<file path="src/rtl/id_switch_pkg.sv">
// Shared register map and constants for the switch/ID strap bank.
package id_switch_pkg;

  // Register select is address >> 8; only the low three select bits name a register.
  typedef enum logic [2:0] {
    REG_DEBOUNCED    = 3'h0,
    REG_RAW_SYNC     = 3'h1,
    REG_STICKY       = 3'h2,
    REG_CHANGE_COUNT = 3'h3,
    REG_IRQ_MASK     = 3'h4,
    REG_CTRL         = 3'h5,
    REG_ID           = 3'h6,
    REG_SCRATCH      = 3'h7
  } reg_sel_e;

  localparam logic [31:0] DEFAULT_READ    = 32'hDEAD_BEEF;
  localparam int unsigned CTRL_BYPASS_BIT = 0;

  function automatic logic [31:0] sat_inc(input logic [31:0] value);
    return (value == '1) ? value : value + 32'd1;
  endfunction

endpackage

</file>
<file path="src/rtl/id_switch_debounce.sv">
// One switch bit: two-flop synchroniser followed by a stable-count debouncer.
module id_switch_debounce #(
  parameter int unsigned DEBOUNCE_CYCLES = 50000
) (
  input  logic clock,
  input  logic reset,
  input  logic raw,
  input  logic bypass,
  output logic debounced,
  output logic raw_sync
);

  localparam int unsigned COUNT_WIDTH = (DEBOUNCE_CYCLES > 1) ? $clog2(DEBOUNCE_CYCLES) : 1;
  localparam logic [COUNT_WIDTH-1:0] COUNT_LAST = COUNT_WIDTH'(DEBOUNCE_CYCLES - 1);

  logic                   meta;
  logic [COUNT_WIDTH-1:0] count;

  always_ff @(posedge clock or posedge reset) begin
    if (reset) begin
      meta     <= 1'b0;
      raw_sync <= 1'b0;
    end else begin
      meta     <= raw;
      raw_sync <= meta;
    end
  end

  // The counter tallies consecutive cycles of disagreement; any agreement restarts it.
  always_ff @(posedge clock or posedge reset) begin
    if (reset) begin
      debounced <= 1'b0;
      count     <= '0;
    end else if (bypass) begin
      debounced <= raw_sync;
      count     <= '0;
    end else if (raw_sync == debounced) begin
      count <= '0;
    end else if (count == COUNT_LAST) begin
      debounced <= raw_sync;
      count     <= '0;
    end else begin
      count <= count + COUNT_WIDTH'(1);
    end
  end

endmodule

</file>
<file path="src/rtl/id_switch_bank.sv">
// Avalon-MM slave exposing debounced board switches / ID straps with sticky
// change bits, a saturating change counter and a maskable level interrupt.
module id_switch_bank
  import id_switch_pkg::*;
#(
  parameter int unsigned SW_WIDTH        = 4,
  parameter int unsigned DEBOUNCE_CYCLES = 50000,
  parameter logic [31:0] ID_VALUE        = 32'h1D5C_0001,
  parameter int unsigned ADDR_WIDTH      = 16
) (
  input  logic                  clock,
  input  logic                  reset,
  input  logic [ADDR_WIDTH-1:0] avalon_slave_address,
  input  logic                  avalon_slave_write,
  input  logic [31:0]           avalon_slave_writedata,
  input  logic                  avalon_slave_read,
  output logic [31:0]           avalon_slave_readdata,
  output logic                  avalon_slave_waitrequest,
  input  logic [SW_WIDTH-1:0]   SW,
  output logic                  irq
);

  localparam int unsigned SEL_WIDTH = ADDR_WIDTH - 8;

  logic [SW_WIDTH-1:0]  debounced;
  logic [SW_WIDTH-1:0]  raw_sync;
  logic [SW_WIDTH-1:0]  debounced_prev;
  logic [SW_WIDTH-1:0]  change;
  logic [SW_WIDTH-1:0]  sticky;
  logic [SW_WIDTH-1:0]  sticky_clear;
  logic [SW_WIDTH-1:0]  mask;
  logic                 bypass;
  logic [31:0]          change_count;
  logic [31:0]          scratch;
  logic [31:0]          read_value;
  logic                 any_change;
  logic                 wait_flag;

  logic [SEL_WIDTH-1:0] sel;
  logic                 sel_in_map;
  reg_sel_e             reg_sel;
  logic                 write_en;
  logic                 write_sticky;
  logic                 write_count;
  logic                 write_mask;
  logic                 write_ctrl;
  logic                 write_scratch;
  logic                 unused_address;

  for (genvar i = 0; i < SW_WIDTH; i++) begin : g_bit
    id_switch_debounce #(
      .DEBOUNCE_CYCLES(DEBOUNCE_CYCLES)
    ) u_debounce (
      .clock    (clock),
      .reset    (reset),
      .raw      (SW[i]),
      .bypass   (bypass),
      .debounced(debounced[i]),
      .raw_sync (raw_sync[i])
    );
  end

  assign sel            = avalon_slave_address[ADDR_WIDTH-1:8];
  assign sel_in_map     = (sel >> 3) == '0;
  assign reg_sel        = reg_sel_e'(sel[2:0]);
  assign unused_address = ^avalon_slave_address[7:0];

  // A write coinciding with a read is dropped so the read sees a stable map.
  always_comb begin
    write_en      = avalon_slave_write && !avalon_slave_read && sel_in_map;
    write_sticky  = 1'b0;
    write_count   = 1'b0;
    write_mask    = 1'b0;
    write_ctrl    = 1'b0;
    write_scratch = 1'b0;
    if (write_en) begin
      case (reg_sel)
        REG_STICKY:       write_sticky  = 1'b1;
        REG_CHANGE_COUNT: write_count   = 1'b1;
        REG_IRQ_MASK:     write_mask    = 1'b1;
        REG_CTRL:         write_ctrl    = 1'b1;
        REG_SCRATCH:      write_scratch = 1'b1;
        default:          ;
      endcase
    end
  end

  always_comb begin
    change       = debounced ^ debounced_prev;
    any_change   = |change;
    sticky_clear = write_sticky ? avalon_slave_writedata[SW_WIDTH-1:0] : '0;
  end

  // Set-after-clear ordering lets a same-cycle change win over W1C, and a
  // same-cycle increment survive a count clear.
  always_ff @(posedge clock or posedge reset) begin
    if (reset) begin
      debounced_prev <= '0;
      sticky         <= '0;
      change_count   <= '0;
      mask           <= '0;
      bypass         <= 1'b0;
      scratch        <= '0;
      irq            <= 1'b0;
    end else begin
      debounced_prev <= debounced;
      sticky         <= (sticky & ~sticky_clear) | change;
      if (write_count) begin
        change_count <= any_change ? 32'd1 : '0;
      end else if (any_change) begin
        change_count <= sat_inc(change_count);
      end
      if (write_mask) begin
        mask <= avalon_slave_writedata[SW_WIDTH-1:0];
      end
      if (write_ctrl) begin
        bypass <= avalon_slave_writedata[CTRL_BYPASS_BIT];
      end
      if (write_scratch) begin
        scratch <= avalon_slave_writedata;
      end
      irq <= |(sticky & mask);
    end
  end

  always_comb begin
    read_value = DEFAULT_READ;
    if (sel_in_map) begin
      case (reg_sel)
        REG_DEBOUNCED: begin
          read_value                = '0;
          read_value[SW_WIDTH-1:0]  = debounced;
        end
        REG_RAW_SYNC: begin
          read_value                = '0;
          read_value[SW_WIDTH-1:0]  = raw_sync;
        end
        REG_STICKY: begin
          read_value                = '0;
          read_value[SW_WIDTH-1:0]  = sticky;
        end
        REG_CHANGE_COUNT: read_value = change_count;
        REG_IRQ_MASK: begin
          read_value                = '0;
          read_value[SW_WIDTH-1:0]  = mask;
        end
        REG_CTRL: begin
          read_value                  = '0;
          read_value[CTRL_BYPASS_BIT] = bypass;
        end
        REG_ID:       read_value = ID_VALUE;
        REG_SCRATCH:  read_value = scratch;
        default:      read_value = DEFAULT_READ;
      endcase
    end
  end

  // wait_flag arms the single wait state; it re-arms after every completed
  // read and whenever read drops, so each read costs exactly two cycles.
  always_ff @(posedge clock or posedge reset) begin
    if (reset) begin
      wait_flag             <= 1'b1;
      avalon_slave_readdata <= '0;
    end else if (avalon_slave_read && wait_flag) begin
      wait_flag             <= 1'b0;
      avalon_slave_readdata <= read_value;
    end else begin
      wait_flag <= 1'b1;
    end
  end

  assign avalon_slave_waitrequest = wait_flag && avalon_slave_read && !reset;

endmodule

</file>
<file path="config.mk">
export PLATFORM = asap7
export DESIGN_NAME = id_switch_bank
export DESIGN_NICKNAME = d
export VERILOG_FILES = /design/src/rtl/id_switch_pkg.sv /design/src/rtl/id_switch_debounce.sv /design/src/rtl/id_switch_bank.sv
export SDC_FILE = /design/constraint.sdc
export NUM_CORES = 1
export LEC_CHECK = 0
export BUFFER_PORTS_ARGS = -buffer_cell BUFx3_ASAP7_75t_R
export CAP_MARGIN = 10
export CORE_ASPECT_RATIO = 0.6
export CORE_MARGIN = 2.5
export CORE_UTILIZATION = 28
export CORNER = BC
export DETAILED_ROUTE_END_ITERATION = 6
export GPL_TIMING_DRIVEN = 0
export PLACE_DENSITY = 0.56
export SLEW_MARGIN = 30
export SYNTH_ARGS = -nofsm -noshare
export SYNTH_HDL_FRONTEND = slang
export SYNTH_SLANG_ARGS = --single-unit
</file>
<file path="constraint.sdc">
# times in ps, capacitances in fF
create_clock -name clock -period 970 [get_ports clock]
set_input_delay 194 -clock clock [delete_from_list [all_inputs] [get_ports clock]]
set_output_delay 194 -clock clock [all_outputs]
set_load 10 [all_outputs]
</file>
==> metrics.md <==
| Metric | Value |
|---|---|
| Status | finished clean |
| GPL Wtd Cong | 0.542 |
| First-pass GRT wire length | 4.49 mm |
| Sequential share of power | 36.3% |
| Routed Antenna Nets | 0 |
| Placed Area | 153 um^2 |
| Routed length on M4 | 303 um |
| Vias/cell | 7.07 |
| Post-synth cell types | 34 |
| Final setup viols | 0 |
| Non-Filler Instances | 1284 |
| # H-tree levels | 4 |
| Post_cts resized | 0 |
| Ys async rst share | 100% |
| Vias in the first global route | 7781 |
| P_sw | 184 uW |
| Core Util, Final | 35.0% |
| Clock Pin Slew Worst Setup and Hold Paths | 13 ps |
| CTS Sinks | 187 |
| Die width | 33.0 um |
| Max Clk Rate | 1.93 GHz |
| Switching share of power | 28.8% |
| Wire length after detailed routing | 3.01 mm |
| Post-CTS Setup Bufs | 0 |
| Highest-count cells in the layout ignoring fill and taps | DFFASRHQNx1 (187), TIEHIx1 (187), NAND2x1 (87) |
| Logic pwr share | 12.3% |
| Ant diodes | 0 |
| Data arrival time of the critical path | 324 ps |
| Mean post-synth cell area | 0.159 um^2 |
| Final TNS setup | 0 ps |
| Clk Latency, worst-skew pair | 62 ps |
| Finished layout cell area | 161 um^2 |
| I/O pin cnt | 90 |
| Setup crit end kind | output port |
| Cells after synthesis | 827 |
| Hold slack | 28.6 ps |
| Nets@finish | 1174 |
| DP Cell Count | 1252 |
| Grt ovf | 0 |
| Port Buffers | 81 |
| Synth-to-layout area growth | 22.0% |
| Post-Syn Area | 132 um^2 |
| Crit path kind | input port to output port |
| CTS Root Cell | BUFx8 |
| Total core area | 460 um^2 |
| Clock buffer depth | 2 |
| Vias | 9084 |
| Min-Delay Path Class | register to register |
| CP startpoint kind | input port |
| Worst Max-Slew Pin Slew | 86.4 ps |
| Residual DRC | 0 |
| Most used flip-flop cell after synthesis | DFFASRHQNx1 |
| Max cap viols | 0 |
| Critical Path RT | 776 ps |
| Hpwl dp | 2.32 mm |
| Crit path time final | 518 ps |
| Unrepaired setup endpoints after global routing | false |
| Setup Skew | 6.98 ps |
| Crit share post-route | 53.4% |
| Post-CTS Hold Fix Bufs | 0 |
| Power Density | 3980 nW/um^2 |
| CTS tree | built |
| Final Hold Fails | 0 |
| Fraction of the yosys area taken by sequential cells | 53.8% |
| WL M3 | 1.16 mm |
| Max FO, Critical Path | 41 |
| LEAKAGE | 0.0838 uW |
| Wire length on M2 | 1.44 mm |
| DR WL/cell | 2.34 um |
| Pin count of the biggest net entering global routing | 42 |
| Gr usage total | 4.99% |
| Clock share of power | 51.4% |
| CTS buffer count | 17 |
| Register bit total from synthesis | 187 |
| Syn. warnings | 1 |
| Fraction of layout cells with a size suffix above 1 | 29.4% |
| Worst VDD drop | 1840 uV |
| Pint | 456 uW |
| DRC marker count from the first detailed-route iteration | 284 |
| Slew Limit Fails | 0 |
| Area of the die | 719 um^2 |
| Row Count | 61 |
| Rel. slew slack | 73.0% |
| Initial core utilization | 28.6% |
| Die span in y | 21.8 um |
| Pre-antenna DRT Iters | 4 |
power by group through the flow:
stage                     sequential (uW)  combinational [uW]  clock [uW]
after floorplan                       238                61.3           0
after global placement                242                75.3           0
after detailed placement              237                78.5           0
after CTS                             233                78.7         333
after global routing                  234                82.7         341
final                                 233                78.8         329
per-layer routing:
| layer | global-route usage, % | up-vias | part of all wire [%] |
|---|---|---|---|
| M3 | 7.46 | 494 | 39 |
| M2 | 14.0 | 5252 | 48 |
| M1 | - | 3254 | - |
| M7 | 0 | - | 0 |
| M5 | 1.59 | 0 | 3.2 |
| M4 | 1.85 | 84 | 10 |
| M6 | 0 | 0 | 0 |
state kept, by name, indices dropped and copies added (netlist names), 4 cells and up:
register	count
mask	4
avalon_slave_readdata	32
sticky	4
g_bit.u_debounce.meta	4
scratch	32
change_count	32
debounced_prev	4
g_bit.u_debounce.raw_sync	4
g_bit.u_debounce.count	64
g_bit.u_debounce.debounced	4
stage by stage:
stage	total power [uW]	worst slack, ps
floorplan	300	104
global placement	317	-7.25
detailed placement	316	459
CTS	645	459
global route	658	446
finish	640	452
final timing paths:
check,slack (ps),to,depth (start not counted),from
setup / recovery,452,avalon_slave_waitrequest,5,reset
hold / removal,29,g_bit[1].u_debounce.raw_sync$_DFF_PP0_,1,g_bit[1].u_debounce.meta$_DFF_PP0_
setup reg to reg,679,g_bit[2].u_debounce.count[14]$_DFF_PP0_,6,g_bit[2].u_debounce.count[0]$_DFF_PP0_
hold reg to reg,29,g_bit[1].u_debounce.raw_sync$_DFF_PP0_,1,g_bit[1].u_debounce.meta$_DFF_PP0_
max in group asynchronous,695,irq$_DFF_PP0_,5,reset
min in group asynchronous,138,g_bit[0].u_debounce.meta$_DFF_PP0_,2,reset
cell usage after synthesis, types with 7 or more instances:
master / instances / area, um^2
OR5x1: 20 / 2.33
OAI21x1: 38 / 4.43
DFFASRHQNx1: 187 / 70.9
INVx1: 76 / 3.32
BUFx2: 32 / 2.33
XNOR2x2: 7 / 1.12
AND2x2: 29 / 2.54
OAI22x1: 22 / 3.21
OR3x1: 54 / 4.72
OR4x1: 21 / 2.14
OR2x2: 23 / 2.01
OA211x2: 15 / 1.75
NAND2x1: 87 / 7.61
OA21x2: 61 / 6.23
XOR2x2: 27 / 4.33
AND3x1: 69 / 6.04
area by class of cell:
cell class	count	area, um^2
plain buffers	37	2.77
clock buffers	23	6.59
clock inverters	9	1.09
fillers	2161	299
inverters	76	3.35
multi-input cells	526	54.7
flip-flops and latches	187	70.9
well taps	153	4.46
tie cells	187	8.18
repair buffers	86	8.69
cells by family after synthesis:
group / synth area share (%)
compound gates: 14.9
other cells: 0.0332
buf+inv: 4.63
xor+xnor: 4.27
simple gates: 22.4
flops: 53.8
worst max-delay path: stages:
cell and delay [ps]:
BUFx3 11, INVx3 20, BUFx16f 27, AND3x1 22, BUFx3 21
Power figures use the tool's default switching activity.
